--- src/rtl/accel_ahb_regs_pkg.sv ---
// ---------------------------------------------------------------------------
// accel_regs_pkg : register map, bit positions and control states shared by
//                  the accelerator register bank.              Rev 1.0
// ---------------------------------------------------------------------------
`default_nettype none

package accel_regs_pkg;

   localparam int unsigned OFF_CTRL          = 32'h00;
   localparam int unsigned OFF_STATUS        = 32'h04;
   localparam int unsigned OFF_ACCEL_X       = 32'h10;
   localparam int unsigned OFF_ACCEL_Y       = 32'h14;
   localparam int unsigned OFF_YAW           = 32'h18;
   localparam int unsigned OFF_START_POINT   = 32'h1C;
   localparam int unsigned OFF_END_POINT     = 32'h20;
   localparam int unsigned OFF_NEXT_DIRC     = 32'h24;
   localparam int unsigned OFF_NEXT_DIRC_VLD = 32'h28;
   localparam int unsigned OFF_RESULT_CNT    = 32'h2C;

   localparam int unsigned CTRL_START        = 0;
   localparam int unsigned CTRL_IRQ_EN       = 1;

   localparam int unsigned STATUS_DONE       = 0;
   localparam int unsigned STATUS_IDLE       = 1;
   localparam int unsigned STATUS_BUSY       = 2;
   localparam int unsigned STATUS_START_ERR  = 3;
   localparam int unsigned STATUS_LOCK_ERR   = 4;

   typedef enum logic [1:0] {
      CS_IDLE = 2'd0,
      CS_ARM  = 2'd1,
      CS_WAIT = 2'd2
   } ctrl_state_e;

   localparam logic [1:0] ST_IDLE = CS_IDLE;
   localparam logic [1:0] ST_ARM  = CS_ARM;
   localparam logic [1:0] ST_WAIT = CS_WAIT;

   function automatic int unsigned word_idx(input int unsigned byte_off);
      return byte_off >> 2;
   endfunction

endpackage

`default_nettype wire

--- src/rtl/accel_ahb_regs_if.sv ---
// ---------------------------------------------------------------------------
// accel_ahb_regs_if : AHB-Lite slave-port signal bundle.       Rev 1.0
// ---------------------------------------------------------------------------
`default_nettype none

interface accel_ahb_regs_if #(
   parameter int DATA_W = 32
);
   logic              HSEL;
   logic [31:0]       HADDR;
   logic [1:0]        HTRANS;
   logic              HWRITE;
   logic [2:0]        HSIZE;
   logic [DATA_W-1:0] HWDATA;
   logic              HREADY;
   logic [DATA_W-1:0] HRDATA;
   logic              HREADYOUT;
   logic [1:0]        HRESP;

   modport master (
      output HSEL, HADDR, HTRANS, HWRITE, HSIZE, HWDATA, HREADY,
      input  HRDATA, HREADYOUT, HRESP
   );

   modport slave (
      input  HSEL, HADDR, HTRANS, HWRITE, HSIZE, HWDATA, HREADY,
      output HRDATA, HREADYOUT, HRESP
   );
endinterface

`default_nettype wire

--- src/rtl/accel_ahb_regs_ctrl_fsm.sv ---
// ---------------------------------------------------------------------------
// accel_ctrl_fsm : ap_ctrl_hs start/ready/done handshake sequencer. Rev 1.0
// ---------------------------------------------------------------------------
`default_nettype none

module accel_ctrl_fsm
   import accel_regs_pkg::*;
(
   input  logic clk,
   input  logic rst_n,
   input  logic start_req,
   input  logic ap_ready,
   input  logic ap_done,
   output logic ap_start,
   output logic busy,
   output logic done_set,
   output logic start_err
);

   logic [1:0] state_q, state_d;
   logic       ap_start_q, ap_start_d;

   always_comb begin
      state_d    = state_q;
      ap_start_d = ap_start_q;
      done_set   = 1'b0;
      start_err  = 1'b0;
      case (state_q)
         ST_IDLE: begin
            if (start_req) begin
               state_d    = ST_ARM;
               ap_start_d = 1'b1;
            end
         end
         ST_ARM: begin
            ap_start_d = 1'b1;
            start_err  = start_req;
            if (ap_ready) begin
               ap_start_d = 1'b0;
               // A kernel that finishes in the accepting cycle skips WAIT.
               if (ap_done) begin
                  state_d  = ST_IDLE;
                  done_set = 1'b1;
               end else begin
                  state_d  = ST_WAIT;
               end
            end
         end
         ST_WAIT: begin
            start_err = start_req;
            if (ap_done) begin
               state_d  = ST_IDLE;
               done_set = 1'b1;
            end
         end
         default: begin
            state_d    = ST_IDLE;
            ap_start_d = 1'b0;
         end
      endcase
   end

   always_ff @(posedge clk or negedge rst_n) begin
      if (!rst_n) begin
         state_q    <= ST_IDLE;
         ap_start_q <= 1'b0;
      end else begin
         state_q    <= state_d;
         ap_start_q <= ap_start_d;
      end
   end

   assign ap_start = ap_start_q;
   assign busy     = (state_q != ST_IDLE);

endmodule

`default_nettype wire

--- src/rtl/accel_ahb_regs.sv ---
// ---------------------------------------------------------------------------
// accel_ahb_regs : zero-wait AHB-Lite register bank fronting the HLS
//                  parking-guide accelerator.                  Rev 1.0
// ---------------------------------------------------------------------------
`default_nettype none

module accel_ahb_regs
   import accel_regs_pkg::*;
#(
   parameter int ADDR_W = 6,
   parameter int DATA_W = 32,
   parameter int CNT_W  = 16
)(
   input  logic              HCLK,
   input  logic              HRESETn,
   accel_ahb_regs_if.slave   bus,
   output logic              ap_start,
   input  logic              ap_done,
   input  logic              ap_idle,
   input  logic              ap_ready,
   output logic [DATA_W-1:0] accel_x,
   output logic [DATA_W-1:0] accel_y,
   output logic [DATA_W-1:0] yaw,
   output logic [DATA_W-1:0] start_point,
   output logic [DATA_W-1:0] end_point,
   input  logic [DATA_W-1:0] next_dirc,
   input  logic              next_dirc_ap_vld,
   output logic              irq
);

   localparam int IW      = ADDR_W - 2;
   localparam int NUM_OPS = 5;
   localparam int unsigned OP_OFF [NUM_OPS] = '{OFF_ACCEL_X, OFF_ACCEL_Y, OFF_YAW,
                                                OFF_START_POINT, OFF_END_POINT};

   localparam logic [IW-1:0] IDX_CTRL   = IW'(word_idx(OFF_CTRL));
   localparam logic [IW-1:0] IDX_STATUS = IW'(word_idx(OFF_STATUS));
   localparam logic [IW-1:0] IDX_NDIRC  = IW'(word_idx(OFF_NEXT_DIRC));
   localparam logic [IW-1:0] IDX_NVLD   = IW'(word_idx(OFF_NEXT_DIRC_VLD));
   localparam logic [IW-1:0] IDX_CNT    = IW'(word_idx(OFF_RESULT_CNT));

   // address-phase capture
   logic [IW-1:0]     addr_idx_q, addr_idx_d;
   logic              write_q, write_d;
   logic              valid_q, valid_d;
   logic              addr_valid;

   // register file
   logic              irq_en_q, irq_en_d;
   logic              done_q, done_d;
   logic              start_err_q, start_err_d;
   logic              lock_err_q, lock_err_d;
   logic [DATA_W-1:0] op_q [NUM_OPS];
   logic [DATA_W-1:0] op_d [NUM_OPS];
   logic [DATA_W-1:0] next_dirc_q, next_dirc_d;
   logic              nvld_q, nvld_d;
   logic [CNT_W-1:0]  result_cnt_q, result_cnt_d;
   logic              irq_q, irq_d;

   logic              wr, rd;
   logic              wr_ctrl, wr_status, wr_nvld;
   logic              op_wr_any;
   logic              start_req, busy, done_set, start_err;
   logic [DATA_W-1:0] rdata;
   logic              unused_bus;

   assign unused_bus = ^{bus.HADDR[31:ADDR_W], bus.HADDR[1:0], bus.HSIZE, bus.HTRANS[0]};

   always_comb begin
      addr_valid = bus.HSEL & bus.HTRANS[1] & bus.HREADY;
      addr_idx_d = addr_valid ? bus.HADDR[ADDR_W-1:2] : addr_idx_q;
      write_d    = addr_valid & bus.HWRITE;
      valid_d    = addr_valid;
   end

   assign wr        = valid_q & write_q;
   assign rd        = valid_q & ~write_q;
   assign wr_ctrl   = wr && (addr_idx_q == IDX_CTRL);
   assign wr_status = wr && (addr_idx_q == IDX_STATUS);
   assign wr_nvld   = wr && (addr_idx_q == IDX_NVLD);
   assign start_req = wr_ctrl & bus.HWDATA[CTRL_START];

   accel_ctrl_fsm u_ctrl_fsm (
      .clk       (HCLK),
      .rst_n     (HRESETn),
      .start_req (start_req),
      .ap_ready  (ap_ready),
      .ap_done   (ap_done),
      .ap_start  (ap_start),
      .busy      (busy),
      .done_set  (done_set),
      .start_err (start_err)
   );

   // Operands are frozen while a run is in flight so the kernel sees stable inputs.
   always_comb begin
      op_wr_any = 1'b0;
      for (int i = 0; i < NUM_OPS; i++) begin
         op_d[i] = op_q[i];
         if (wr && (addr_idx_q == IW'(word_idx(OP_OFF[i])))) begin
            op_wr_any = 1'b1;
            if (!busy) begin
               op_d[i] = bus.HWDATA;
            end
         end
      end
   end

   // Sticky bits: a hardware set in the same cycle as a W1C wins.
   always_comb begin
      irq_en_d     = wr_ctrl ? bus.HWDATA[CTRL_IRQ_EN] : irq_en_q;
      done_d       = done_set |
                     (done_q & ~(wr_status & bus.HWDATA[STATUS_DONE]));
      start_err_d  = start_err |
                     (start_err_q & ~(wr_status & bus.HWDATA[STATUS_START_ERR]));
      lock_err_d   = (op_wr_any & busy) |
                     (lock_err_q & ~(wr_status & bus.HWDATA[STATUS_LOCK_ERR]));
      next_dirc_d  = next_dirc_ap_vld ? next_dirc : next_dirc_q;
      nvld_d       = next_dirc_ap_vld | (nvld_q & ~(wr_nvld & bus.HWDATA[0]));
      result_cnt_d = result_cnt_q + CNT_W'(next_dirc_ap_vld);
      irq_d        = irq_en_q & done_q;
   end

   always_comb begin
      rdata = '0;
      case (addr_idx_q)
         IDX_CTRL: begin
            rdata[CTRL_START]  = busy;
            rdata[CTRL_IRQ_EN] = irq_en_q;
         end
         IDX_STATUS: begin
            rdata[STATUS_DONE]      = done_q;
            rdata[STATUS_IDLE]      = ap_idle;
            rdata[STATUS_BUSY]      = busy;
            rdata[STATUS_START_ERR] = start_err_q;
            rdata[STATUS_LOCK_ERR]  = lock_err_q;
         end
         IDX_NDIRC: rdata = next_dirc_q;
         IDX_NVLD:  rdata[0] = nvld_q;
         IDX_CNT:   rdata = DATA_W'(result_cnt_q);
         default: begin
            for (int i = 0; i < NUM_OPS; i++) begin
               if (addr_idx_q == IW'(word_idx(OP_OFF[i]))) begin
                  rdata = op_q[i];
               end
            end
         end
      endcase
   end

   assign bus.HRDATA    = rd ? rdata : '0;
   assign bus.HREADYOUT = 1'b1;
   assign bus.HRESP     = 2'b00;

   always_ff @(posedge HCLK or negedge HRESETn) begin
      if (!HRESETn) begin
         addr_idx_q   <= '0;
         write_q      <= 1'b0;
         valid_q      <= 1'b0;
         irq_en_q     <= 1'b0;
         done_q       <= 1'b0;
         start_err_q  <= 1'b0;
         lock_err_q   <= 1'b0;
         for (int i = 0; i < NUM_OPS; i++) begin
            op_q[i] <= '0;
         end
         next_dirc_q  <= '0;
         nvld_q       <= 1'b0;
         result_cnt_q <= '0;
         irq_q        <= 1'b0;
      end else begin
         addr_idx_q   <= addr_idx_d;
         write_q      <= write_d;
         valid_q      <= valid_d;
         irq_en_q     <= irq_en_d;
         done_q       <= done_d;
         start_err_q  <= start_err_d;
         lock_err_q   <= lock_err_d;
         for (int i = 0; i < NUM_OPS; i++) begin
            op_q[i] <= op_d[i];
         end
         next_dirc_q  <= next_dirc_d;
         nvld_q       <= nvld_d;
         result_cnt_q <= result_cnt_d;
         irq_q        <= irq_d;
      end
   end

   assign accel_x     = op_q[0];
   assign accel_y     = op_q[1];
   assign yaw         = op_q[2];
   assign start_point = op_q[3];
   assign end_point   = op_q[4];
   assign irq         = irq_q;

endmodule

`default_nettype wire

--- src/flat_wrapper.sv ---
// flat-port wrapper written by rule: the top's interface ports become plain ports
module accel_ahb_regs_flat import accel_regs_pkg::*;
#(
   parameter int ADDR_W = 6,
   parameter int DATA_W = 32,
   parameter int CNT_W  = 16
)
  (HCLK, HRESETn, ap_start, ap_done, ap_idle, ap_ready, accel_x, accel_y, yaw, start_point, end_point, next_dirc, next_dirc_ap_vld, irq, bus_HSEL, bus_HADDR, bus_HTRANS, bus_HWRITE, bus_HSIZE, bus_HWDATA, bus_HREADY, bus_HRDATA, bus_HREADYOUT, bus_HRESP);
  accel_ahb_regs_if #(.DATA_W(DATA_W)) bus_i ();
  input  logic HCLK;
  input  logic HRESETn;
  output logic ap_start;
  input  logic ap_done;
  input  logic ap_idle;
  input  logic ap_ready;
  output logic [DATA_W-1:0] accel_x;
  output logic [DATA_W-1:0] accel_y;
  output logic [DATA_W-1:0] yaw;
  output logic [DATA_W-1:0] start_point;
  output logic [DATA_W-1:0] end_point;
  input  logic [DATA_W-1:0] next_dirc;
  input  logic next_dirc_ap_vld;
  output logic irq;
  input wire logic [$bits(bus_i.HSEL)-1:0] bus_HSEL;
  input wire logic [$bits(bus_i.HADDR)-1:0] bus_HADDR;
  input wire logic [$bits(bus_i.HTRANS)-1:0] bus_HTRANS;
  input wire logic [$bits(bus_i.HWRITE)-1:0] bus_HWRITE;
  input wire logic [$bits(bus_i.HSIZE)-1:0] bus_HSIZE;
  input wire logic [$bits(bus_i.HWDATA)-1:0] bus_HWDATA;
  input wire logic [$bits(bus_i.HREADY)-1:0] bus_HREADY;
  output wire logic [$bits(bus_i.HRDATA)-1:0] bus_HRDATA;
  output wire logic [$bits(bus_i.HREADYOUT)-1:0] bus_HREADYOUT;
  output wire logic [$bits(bus_i.HRESP)-1:0] bus_HRESP;
  assign bus_i.HSEL = bus_HSEL;
  assign bus_i.HADDR = bus_HADDR;
  assign bus_i.HTRANS = bus_HTRANS;
  assign bus_i.HWRITE = bus_HWRITE;
  assign bus_i.HSIZE = bus_HSIZE;
  assign bus_i.HWDATA = bus_HWDATA;
  assign bus_i.HREADY = bus_HREADY;
  assign bus_HRDATA = bus_i.HRDATA;
  assign bus_HREADYOUT = bus_i.HREADYOUT;
  assign bus_HRESP = bus_i.HRESP;
  accel_ahb_regs #(.ADDR_W(ADDR_W), .DATA_W(DATA_W), .CNT_W(CNT_W)) u_core (.HCLK(HCLK), .HRESETn(HRESETn), .bus(bus_i), .ap_start(ap_start), .ap_done(ap_done), .ap_idle(ap_idle), .ap_ready(ap_ready), .accel_x(accel_x), .accel_y(accel_y), .yaw(yaw), .start_point(start_point), .end_point(end_point), .next_dirc(next_dirc), .next_dirc_ap_vld(next_dirc_ap_vld), .irq(irq));
endmodule
--- config.mk ---
export PLATFORM = ihp-sg13g2
export DESIGN_NAME = accel_ahb_regs_flat
export DESIGN_NICKNAME = d
export VERILOG_FILES = /design/src/rtl/accel_ahb_regs_pkg.sv /design/src/rtl/accel_ahb_regs_if.sv /design/src/rtl/accel_ahb_regs_ctrl_fsm.sv /design/src/rtl/accel_ahb_regs.sv /design/src/flat_wrapper.sv
export SDC_FILE = /design/constraint.sdc
export NUM_CORES = 1
export LEC_CHECK = 0
export BUFFER_PORTS_ARGS = -buffer_cell sg13g2_buf_1
export CAP_MARGIN = 25
export CELL_PAD_IN_SITES_DETAIL_PLACEMENT = 1
export CELL_PAD_IN_SITES_GLOBAL_PLACEMENT = 2
export CORE_ASPECT_RATIO = 0.9
export CORE_UTILIZATION = 41
export CTS_BUF_LIST = sg13g2_buf_4
export CTS_CLUSTER_DIAMETER = 30
export DETAILED_ROUTE_END_ITERATION = 8
export GPL_ROUTABILITY_DRIVEN = 0
export GPL_TIMING_DRIVEN = 0
export PLACE_DENSITY = 0.85
export SYNTH_ARGS = -nofsm -noshare
export SYNTH_HDL_FRONTEND = slang
export SYNTH_HIERARCHICAL = 1
export SYNTH_SLANG_ARGS = --single-unit
--- constraint.sdc ---
create_clock -name HCLK -period 2.45 [get_ports HCLK]
set_input_delay 0.245 -clock HCLK [delete_from_list [all_inputs] [get_ports HCLK]]
set_output_delay 0.245 -clock HCLK [all_outputs]
set_load 0.01 [all_outputs]
# After elaboration in Yosys (flattened, before gate mapping)
# Cells that the tools add are included.
[op_classes] addsub=1 n_eq_ne=14 n_mux=27 n_bitwise=27 reduce_logical=21
[op_table] operator="$mux W32" n=6
[op_table] operator="$pmux W27 S3" n=1
[op_table] operator="$add A16 B1 Y16" n=1
[op_table] operator="$and A1 B1 Y1" n=16
[op_table] operator="$eq A4 B3 Y1 const B" n=4
[op_table] operator="$eq A4 B4 Y1 const B" n=4
[op_table] operator="$pmux W3 S4" n=1
[op_table] operator="$reduce_and A2 Y1" n=6
[op_table] operator="$mux W1" n=10
[op_table] operator="$pmux W1 S5" n=2
[op_table] operator="$logic_and A1 B1 Y1" n=8
[op_table] operator="$mux W2" n=4
[op_table] operator="$not A1 Y1" n=7
[op_table] operator="$pmux W2 S3" n=1
[op_table] operator="$eq A4 B1 Y1 const B" n=1
[op_table] operator="$logic_not A4 Y1" n=1
[op_table] operator="$ne A2 B2 Y1 const B" n=2
[op_table] operator="$or A1 B1 Y1" n=4
[op_table] operator="$reduce_or A2 Y1" n=2
[op_table] operator="$pmux W1 S3" n=1
[op_table] operator="$reduce_and A3 Y1" n=1
[op_table] operator="$reduce_or A3 Y1" n=1
[op_table] operator="$eq A2 B1 Y1 const B" n=1
[op_table] operator="$eq A2 B2 Y1 const B" n=1
[op_table] operator="4 further kinds" n=4
[totals] regBits=223 inputBits=110 out_inout_bits=197 word_cells=108

# Depth between registers and ports, before layout
# Gate-level depths: netlist (run 1).
[logic_depth] ltp_word=9 mapped_depth=8

# Cells and area by module
# The synthesis (run 1) kept the hierarchy.
[by_module_without_submodules] module="accel_ahb_regs" instances=1 cells_each=817 area_per_inst_um2=18771.4 seq_area_each_um2=10777.5
[by_module_without_submodules] module="accel_ctrl_fsm" instances=1 cells_each=14 area_per_inst_um2=261.3 seq_area_each_um2=147.0

# Worst setup path after synthesis (run 1)
# No wires, ideal clock.
[synth_timing] path_type="reg2out" from="register u_core.addr_idx_q[0]" to="output port bus_HRDATA[14]" arrival_time_ns=1.034 required_time_ns=2.205 slack_ns=1.171 stages_incl_launch_ff=7 path_buffers=3 cell_sequence="dfrbpq_1 -> buf_2 -> buf_2 -> buf_2 -> mux2_1 -> a221oi_1 -> a21oi_1"
[synth_between] elab_chain_len=8
[synth_rtl] item="start: declaration" line_no="accel_ahb_regs.sv:43" text="logic [IW-1:0] addr_idx_q, addr_idx_d;"
[synth_rtl] item="start signal: assignment" line_no="accel_ahb_regs.sv:172" text="addr_idx_q <= addr_idx_d;"
[synth_rtl] item="$eq A4 B3 Y1" line_no="accel_ahb_regs.sv:143" text="if (addr_idx_q == IW'(word_idx(OP_OFF[i]))) begin"
[synth_rtl] item="$mux W32 (5 in series)" line_no="accel_ahb_regs.sv:143"
[synth_rtl] item="$pmux W27 S3 *" line_no="accel_ahb_regs.sv:126" text="case (addr_idx_q)"
[synth_rtl] item="$mux W32 *" line_no="accel_ahb_regs.sv:151" text="assign bus.HRDATA = rd ? rdata : '0;"
[synth_rtl] item="end: declaration" line_no="flat_wrapper.sv:31" text="output wire logic [$bits(bus_i.HRDATA)-1:0] bus_HRDATA;"
# Every way passes the cells marked *; elsewhere a longest branch is shown, timed or not.

# Worst setup path in the final report (run 1)
[layout_timing] from="register u_core.addr_idx_q[2]" to="output port bus_HRDATA[18]"
# The elaborated chain is that of the path after synthesis.

==> results of run 1 <==
power by group:
group	internal (µW)	switching (µW)	total, µW
Combinational	438	624	1060
Clock	1290	1100	2390
Sequential	5160	113	5270
Total	6880	1840	8720
cell type report:
| type | count | area [µm²] |
|---|---|---|
| clock buffer | 81 | 1180 |
| buffer | 70 | 737 |
| timing repair buffer | 385 | 3160 |
| inverter | 9 | 49.0 |
| multi-input combinational | 527 | 7360 |
| sequential | 223 | 10900 |
| clock inverter | 38 | 281 |
| tie | 3 | 21.8 |
| fill | 2884 | 21700 |
worst reg2reg max path: cells and delay by family, from the launching register on:
kind                   cells  stage delay, ps
buffers and inverters      4             800
DFF                        1             230
muxes                      1             250
and+or+nand+nor            3             490
metrics by stage:
stage	utilization	cells
after floorplan	-	832
after global placement	0.462	1098
after detailed placement	0.476	1187
after CTS	0.513	1314
after global routing	0.522	1336
final	0.522	1336
path summary, 6_finish.rpt:
| path | slack (ps) | from | depth (start not counted) | to |
|---|---|---|---|---|
| worst max register to register | 570 | u_core/u_ctrl_fsm/state_q[0] | 8 | u_core/accel_y[31] |
| worst min-delay path | 40 | next_dirc[20] | 2 | u_core/next_dirc_q[20] |
| min in group asynchronous | 290 | HRESETn | 2 | u_core/u_ctrl_fsm/state_q[1] |
| worst max-delay path | 170 | u_core/addr_idx_q[2] | 10 | bus_HRDATA[18] |
| worst min register to register | 290 | u_core/u_ctrl_fsm/ap_start | 2 | u_core/u_ctrl_fsm/ap_start |
| max in group asynchronous | 1080 | HRESETn | 6 | u_core/accel_y[16] |
registers in the layout, indices dropped and copies added, names as in the netlist:
register	cells
u_core/write_q	1
u_core/start_err_q	1
u_core/accel_y	32
u_core/result_cnt_q	16
u_core/addr_idx_q	4
u_core/u_ctrl_fsm/state_q	2
u_core/u_ctrl_fsm/ap_start	1
u_core/yaw	32
u_core/end_point	32
u_core/next_dirc_q	32
u_core/start_point	32
u_core/accel_x	32
u_core/valid_q	1
u_core/lock_err_q	1
u_core/done_q	1
u_core/irq	1
u_core/irq_en_q	1
u_core/nvld_q	1
synthesized netlist by cell type (all sizes together) (5+ instances only):
master	n	area share
inv	9	0.0026
mux2	235	0.22
nand2b	14	0.0067
a21oi	28	0.013
nor2b	11	0.0052
nand4	6	0.0034
or2	7	0.0034
buf	70	0.037
nand3	17	0.0081
nor2	32	0.012
nand2	23	0.0090
nor3	11	0.0064
xnor2	11	0.0084
a221oi	15	0.011
o21ai	14	0.0067
a22oi	57	0.032
a21o	5	0.0033
xor2	6	0.0046
and2	19	0.0091
mux4	5	0.010
dfrbpq	223	0.57
cells by family after synthesis:
logic type	share of synthesized area
xor gates and xnor gates	0.0130
other	0.000763
DFF	0.574
muxes	0.234
and+or+nand+nor	0.0709
AOI/OAI and AO/OA	0.0673
buffers and inverters	0.0400
repair_timing:
action	4_1_cts	5_1_grt
hold endpoints to repair	7	21
gates cloned	0	0
resized for setup	23	15
hold buffers	8	22
endpoints found under the setup margin	28	25
pin swaps	0	2
per-layer routing:
layer / track usage / wire length, µm / part of all wire
Metal4: 0.00315 / 1620 / 0.027
Metal3: 0.214 / 28700 / 0.49
Metal5: 0 / 29 / 0.00049
Metal2: 0.277 / 28700 / 0.49
==> impl_metrics.env, run 1 <==
export IMPL_run_status="complete, but fails checks"
export IMPL_violations="fanout limit"
export IMPL_timing_max_cap_violations=0
export IMPL_drv_fanout=1
export IMPL_static_leakage_power_uw=1.38
export IMPL_finalCriticalPeriod_ps=2280
export IMPL_ys_seq_area_frac=0.574
export IMPL_number_of_routed_nets_with_antenna_violations=0
export IMPL_clock_tree_from_tritoncts="done"
export IMPL_total_power_uw=8720
export IMPL_cp_data_required_time_ps=2200
export IMPL_setup_total_negative_slack_ps=0
export IMPL_die_height_um=239
export IMPL_yosysWarnings=5
export IMPL_postPlaceCellArea_um2=21600
export IMPL_detail_route_wirelength_um=59000
export IMPL_tap_cells=0
export IMPL_drt_vias_per_instance=6.29
export IMPL_slew_viol_final=0
export IMPL_fin_crit_sh=0.931
export IMPL_drive_above_1_share=0.125
export IMPL_syn_cell_area_um2=19000
export IMPL_final_area_um2=23700
export IMPL_path_cells="buf_2 -> nand2b_1 -> buf_2 -> buf_2 -> buf_1 -> nor2_2 -> a22oi_1 -> o21ai_1 -> a21o_1 -> buf_1"
export IMPL_most_common_layout_cells="sg13g2_buf_1, sg13g2_mux2_1, sg13g2_dfrbpq_1"
export IMPL_ys_flop_type="sg13g2_dfrbpq_1"
export IMPL_design_final_nets=1408
export IMPL_final_common_cell="sg13g2_buf_1"
export IMPL_hp_class="in2reg"
export IMPL_pwr_density_cell_nw_per_um2=368
export IMPL_post_synthesis_instance_total=831
export IMPL_die_area_um2=62800
export IMPL_worstSetupEndpointType="output pin"
export IMPL_diodes=0
export IMPL_achievable_frequency_mhz=439
export IMPL_grt_total_usage=0.122
export IMPL_initial_core_util=0.419
export IMPL_cts_setup_buffers=0
export IMPL_first_global_vias=9096
export IMPL_drt_initial_drc_count=477
export IMPL_cts_max_path_buffers=3
export IMPL_hpwlAfterDp_um=46400
export IMPL_synth_seq_cells=223
export IMPL_maxSlewHeadroom=0.799
export IMPL_grt_overflow=0
export IMPL_clock_root_buffer="sg13g2_buf_4"
export IMPL_area_growth_synth_to_final_pct=24.6
export IMPL_holdWs_ps=43.1
export IMPL_crit_slowest_cell="sg13g2_nor2_2"
export IMPL_cts_max_level=4
export IMPL_first_pass_grt_wire_length_um=82600
export IMPL_die_extent_in_x_um=262
export IMPL_timing_critical_path_from_type="flop"
export IMPL_grt_start_max_net_pins=17
export IMPL_detailedPlace_worstSlack_ps=-299
export IMPL_critical_path_buf_inv_count=5
export IMPL_ir_worst_vdd_mv=5.57
export IMPL_critical_path_max_fanout=8
export IMPL_yosysUniqueCellTypes=36
export IMPL_placement_io_buffers=266
export IMPL_drt_pass_1_iters=5
export IMPL_setup_viol=0
export IMPL_cts_buffers=79
export IMPL_critPathArrivalTime_ps=2040
export IMPL_avgSynthCellArea_um2=22.9
export IMPL_core_area_um2=45400
export IMPL_cts_reportedPaths_clkPinSlew_ps=40
export IMPL_final_setup_worst_slack_ps=170
export IMPL_cp_common_cell="sg13g2_buf_2"
export IMPL_crit_type="reg2out"
export IMPL_io_pins=307
export IMPL_rsz0062_at_grt="no"
export IMPL_report_final_hold_viol_count=0
export IMPL_initial_antenna_violation_count=0
export IMPL_vias=8398
export IMPL_drc_errors=0
export IMPL_rows=53
export IMPL_wl_per_cell_um=44.2
export IMPL_clock_skew_final_ps=26.3
export IMPL_cts_num_sinks=223
export IMPL_critPathMaxStageDelay_ps=280
export IMPL_insertion_delay_ps=430
export IMPL_critical_path_top_delay_family="buffers and inverters"
export IMPL_tightestPinTransition_ps=505
Power figures use the tool's default switching activity.
==> inputs of run 2 (changes only) <==
ABC_AREA = 0   (was not set)
HOLD_SLACK_MARGIN = 0.05   (was not set)
==> impl_metrics.env, run 2 (synthesized netlist as in run 1, its figures left out) <==
export IMPL_detail_route_wirelength_um=60100
export IMPL_tap_cells=0
export IMPL_final_core_utilization=0.534
export IMPL_cts_buffers=79
export IMPL_crit_type="reg2out"
export IMPL_pwr_density_cell_nw_per_um2=362
export IMPL_critPathMaxStageDelay_ps=190
export IMPL_placement_io_buffers=266
export IMPL_setup_viol=0
export IMPL_ir_worst_vdd_mv=5.55
export IMPL_first_global_vias=9243
export IMPL_worstSetupEndpointType="output pin"
export IMPL_diodes=0
export IMPL_rsz0062_at_grt="no"
export IMPL_cp_data_required_time_ps=2200
export IMPL_postPlaceCellArea_um2=21600
export IMPL_critPathArrivalTime_ps=2030
export IMPL_final_area_um2=24200
export IMPL_drt_vias_per_instance=6.31
export IMPL_slew_viol_final=0
export IMPL_path_cells="buf_2 -> buf_2 -> buf_2 -> buf_8 -> buf_2 -> buf_4 -> buf_2 -> buf_4 -> a21oi_1 -> a221oi_1 -> buf_1"
export IMPL_detailedPlace_worstSlack_ps=-299
export IMPL_grt_start_max_net_pins=17
export IMPL_cts_setup_buffers=0
export IMPL_clock_skew_final_ps=27.7
export IMPL_clock_tree_from_tritoncts="done"
export IMPL_die_extent_in_x_um=262
export IMPL_run_status="complete, but fails checks"
export IMPL_final_setup_worst_slack_ps=175
export IMPL_cp_common_cell="sg13g2_buf_2"
export IMPL_report_final_hold_viol_count=0
export IMPL_hp_class="in2reg"
export IMPL_initial_core_util=0.419
export IMPL_drt_initial_drc_count=442
export IMPL_holdPathStages=2
export IMPL_cts_num_sinks=223
export IMPL_critical_path_max_fanout=8
export IMPL_static_leakage_power_uw=1.35
export IMPL_number_of_routed_nets_with_antenna_violations=0
export IMPL_crit_slowest_cell="sg13g2_a221oi_1"
export IMPL_grt_overflow=0
export IMPL_first_pass_grt_wire_length_um=83300
export IMPL_timing_critical_path_from_type="flop"
export IMPL_vias=8629
export IMPL_timing_max_cap_violations=0
export IMPL_insertion_delay_ps=430
export IMPL_initial_antenna_violation_count=0
export IMPL_die_height_um=239
export IMPL_achievable_frequency_mhz=440
export IMPL_fin_crit_sh=0.929
export IMPL_finalCriticalPeriod_ps=2280
export IMPL_holdWs_ps=87.0
export IMPL_grt_total_usage=0.123
export IMPL_drv_fanout=1
export IMPL_final_common_cell="sg13g2_buf_1"
export IMPL_cts_max_path_buffers=3
export IMPL_maxSlewHeadroom=0.802
export IMPL_dp_cells=1187
export IMPL_design_final_nets=1440
export IMPL_hpwlAfterDp_um=46400
export IMPL_wl_per_cell_um=43.9
export IMPL_reg2regPathDepth=8
export IMPL_clock_root_buffer="sg13g2_buf_4"
export IMPL_seq_area_um2=10900
export IMPL_fillerInstances=2848
export IMPL_tightestPinTransition_ps=497
export IMPL_multiInputGateArea_um2=7360
export IMPL_io_pins=307
export IMPL_drive_above_1_share=0.123
export IMPL_cts_max_level=4
export IMPL_most_common_layout_cells="sg13g2_buf_1, sg13g2_mux2_1, sg13g2_dfrbpq_1"
export IMPL_area_growth_synth_to_final_pct=27.3
export IMPL_drc_errors=0
export IMPL_rows=53
export IMPL_instances_no_fill=1368
export IMPL_cts_reportedPaths_clkPinSlew_ps=30
export IMPL_violations="fanout limit"
export IMPL_drt_pass_1_iters=5
export IMPL_core_area_um2=45400
export IMPL_die_area_um2=62800
[run 2: cell types whose count changed in the layout (fill, tap and decap cells not counted)]
cell | previous run | this run
sg13g2_dlygate4sd3_1 | 30 | 62
sg13g2_buf_2 | 30 | 31
sg13g2_buf_1 | 372 | 371
[run 2: area by class of cell]
type                       instances  area share
buffer                            70      0.0304
timing repair buffer             417       0.152
sequential                       223       0.451
inverter                           9     0.00202
multi-input combinational        527       0.304
clock buffer                      81      0.0485
clock inverter                    38      0.0116
tie                                3    0.000898
[run 2: worst paths after layout]
path,start,to,slack [ps]
max in group asynchronous,HRESETn,u_core/accel_x[12],1110
worst max-delay path,u_core/addr_idx_q[1],bus_HRDATA[26],170
worst min register to register,u_core/u_ctrl_fsm/ap_start,u_core/u_ctrl_fsm/ap_start,290
worst max register to register,u_core/u_ctrl_fsm/state_q[0],u_core/accel_y[31],560
min in group asynchronous,HRESETn,u_core/u_ctrl_fsm/state_q[1],270
worst min-delay path,bus_HWDATA[6],u_core/accel_y[6],90
[run 2: timing repair]
| item | in CTS | in global routing |
|---|---|---|
| gates resized for setup | 23 | 16 |
| setup endpoints to repair | 28 | 25 |
| hold endpoints to repair | 40 | 65 |
| hold buffers | 39 | 23 |
| pin swaps | 0 | 3 |
[run 2: critical path, delay by kind of cell (launching register included)]
family	cells	cell delay, ps
flip-flops	1	170
AO/OA/AOI/OAI	2	240
buffers and inverters	9	1190
[run 2: power breakdown]
part	switching, µW	total (µW)	internal, µW
logic	633	1100	465
clock network	1110	2390	1290
registers	113	5270	5160
[run 2: layer usage]
metal   track usage  wire [µm]
Metal5            0         36
Metal4      0.00446       1720
Metal2        0.278      29600
Metal3        0.214      28800
[run 2: stage by stage]
stage / setup TNS [ps] / total power [µW]
4_1_cts: 0 / 8700
6_report: 0 / 8770
2_1_floorplan: 0 / 5800
3_3_place_gp: -710410 / 6300
3_5_place_dp: -2260 / 6320
5_1_grt: 0 / 9040
==> inputs of run 3 (changes only) <==
PLACE_DENSITY = 0.92   (was 0.85)
==> impl_metrics.env, run 3 (synthesized netlist as in run 1, its figures left out) <==
export IMPL_pwr_share_seq=0.576
export IMPL_routed_wl_metal4_um=1930
export IMPL_holdCritStartpoint="bus_HWDATA[6]"
export IMPL_number_of_routed_nets_with_antenna_violations=0
export IMPL_path_cells="buf_2 -> nand2b_1 -> buf_1 -> nor2_1 -> a22oi_1 -> nand2b_1 -> nand3_1 -> buf_1"
export IMPL_finalCriticalPeriod_ps=2340
export IMPL_wl_metal2_um=30600
export IMPL_cts_max_level=4
export IMPL_fin_crit_sh=0.953
export IMPL_wl_per_cell_um=43.8
export IMPL_drc_errors=0
export IMPL_holdPathStages=2
export IMPL_initial_antenna_violation_count=0
export IMPL_netSwitchingFraction=0.214
export IMPL_critPathArrivalTime_ps=2090
export IMPL_whs_endpoint="u_core/end_point[6]"
export IMPL_core_area_um2=45400
export IMPL_critical_path_reg2reg_startpoint="u_core/addr_idx_q[3]"
export IMPL_detail_route_wirelength_um=61100
export IMPL_cts_num_sinks=223
export IMPL_clock_tree_from_tritoncts="done"
export IMPL_setup_viol=0
export IMPL_reg2regPathDepth=9
export IMPL_final_common_cell="sg13g2_buf_1"
export IMPL_static_leakage_power_uw=1.32
export IMPL_slew_viol_final=0
export IMPL_cts_reportedPaths_clkPinSlew_ps=40
export IMPL_grt_total_usage=0.125
export IMPL_cts_buffers=82
export IMPL_io_pins=307
export IMPL_timing_max_cap_violations=0
export IMPL_drive_above_1_share=0.141
export IMPL_die_height_um=239
export IMPL_grt_overflow=0
export IMPL_crit_type="reg2out"
export IMPL_most_common_layout_cells="sg13g2_buf_1, sg13g2_mux2_1, sg13g2_dfrbpq_1"
export IMPL_die_area_um2=62800
export IMPL_ir_worst_vdd_mv=2.96
export IMPL_tap_cells=0
export IMPL_critical_path_max_fanout=8
export IMPL_violations="fanout limit"
export IMPL_hpwlAfterDp_um=46800
export IMPL_reg2reg_slack_ps=550
export IMPL_routed_top_layer="Metal4"
export IMPL_insertion_delay_ps=450
export IMPL_clock_root_buffer="sg13g2_buf_4"
export IMPL_timing_rr_end="u_core/yaw[28]"
export IMPL_critPathMaxStageDelay_ps=590
export IMPL_clock_skew_final_ps=30.6
export IMPL_drt_pass_1_iters=4
export IMPL_report_final_hold_viol_count=0
export IMPL_design_final_nets=1450
export IMPL_drv_fanout=1
export IMPL_placement_io_buffers=266
export IMPL_achievable_frequency_mhz=428
export IMPL_die_extent_in_x_um=262
export IMPL_first_global_vias=9420
export IMPL_worstSetupEndpointType="output pin"
export IMPL_vias=8815
export IMPL_initial_core_util=0.419
export IMPL_metal3RoutedLength_um=28600
export IMPL_fillerInstances=2860
export IMPL_timing_critical_path_from_type="flop"
export IMPL_hp_class="in2reg"
export IMPL_power_share_combinational=0.122
export IMPL_drt_initial_drc_count=593
export IMPL_drt_vias_per_instance=6.31
export IMPL_maxSlewHeadroom=0.704
export IMPL_tightestPinTransition_ps=743
export IMPL_grt_start_max_net_pins=17
export IMPL_area_growth_synth_to_final_pct=29.6
export IMPL_final_setup_worst_slack_ps=115
export IMPL_cts_max_path_buffers=3
export IMPL_intPower_uw=7180
export IMPL_detailedPlace_worstSlack_ps=-301
export IMPL_cp_data_required_time_ps=2200
export IMPL_rows=53
export IMPL_power_share_clock=0.302
export IMPL_crit_slowest_cell="sg13g2_nor2_1"
export IMPL_final_core_utilization=0.544
export IMPL_switching_power_uw=1960
export IMPL_first_pass_grt_wire_length_um=85500
export IMPL_diodes=0
export IMPL_pwr_density_cell_nw_per_um2=371
export IMPL_rsz0062_at_grt="no"
export IMPL_run_status="complete, but fails checks"
## run 3: worst max-delay path: cells and delay by family, from the launching register on
family	cells	cell delay, ps
and+or+nand+nor	4	920
DFF	1	170
buffers and inverters	3	370
AOI/OAI and AO/OA	1	200
## run 3: repair_timing
item | 4_1_cts | 5_1_grt
pin swaps | 0 | 1
setup endpoints to repair | 30 | 27
hold buffers | 57 | 11
setup buffers | 0 | 1
hold endpoints to repair | 90 | 39
resized for setup | 21 | 19
## run 3: worst max-delay path by stage
| stage | from | endpoint |
|---|---|---|
| 2_1_floorplan | u_core/addr_idx_q[0] | bus_HRDATA[14] |
| 4_1_cts | u_core/addr_idx_q[1] | bus_HRDATA[21] |
| 6_report | u_core/addr_idx_q[2] | bus_HRDATA[31] |
| 3_5_place_dp | u_core/addr_idx_q[0] | bus_HRDATA[10] |
| 5_1_grt | u_core/addr_idx_q[1] | bus_HRDATA[11] |
| 3_3_place_gp | HRESETn | u_core/start_point[5] |
## run 3: metrics by stage
| step | TNS [ps] | instances | hold WS [ps] | power [µW] | area (µm²) |
|---|---|---|---|---|---|
| after detailed placement | -2150 | 1187 | 280 | 6310 | 21600 |
| after floorplan | 0 | 832 | 261 | 5800 | 19000 |
| after CTS | 0 | 1385 | 50.3 | 9070 | 24400 |
| final | 0 | 1397 | 80.0 | 9140 | 24700 |
| after global routing | 0 | 1397 | 54.4 | 9410 | 24700 |
| after global placement | -682930 | 1098 | 278 | 6280 | 21000 |
## run 3: cell type report
cell class                 count  area, µm²  area share
inverter                       9       49.0     0.00199
buffer                        70        733      0.0297
multi-input combinational    527       7360       0.298
clock buffer                  97       1410      0.0571
sequential                   223      10900       0.443
tie                            3       21.8    0.000882
timing repair buffer         424       3820       0.155
clock inverter                44        363      0.0147
## run 3: layer usage
layer   GRT usage  vias to the layer above
Metal5          0                        -
Metal4    0.00501                        0
Metal3      0.209                      238
Metal2      0.296                     4295
Metal1          -                     4282
## run 3: power groups by stage
stage	registers, µW	clock network, µW	logic [µW]
after floorplan	5300	0	496
after global placement	5390	0	896
final	5270	2760	1110
after detailed placement	5320	0	988
after global routing	5280	2940	1190
after CTS	5260	2740	1070
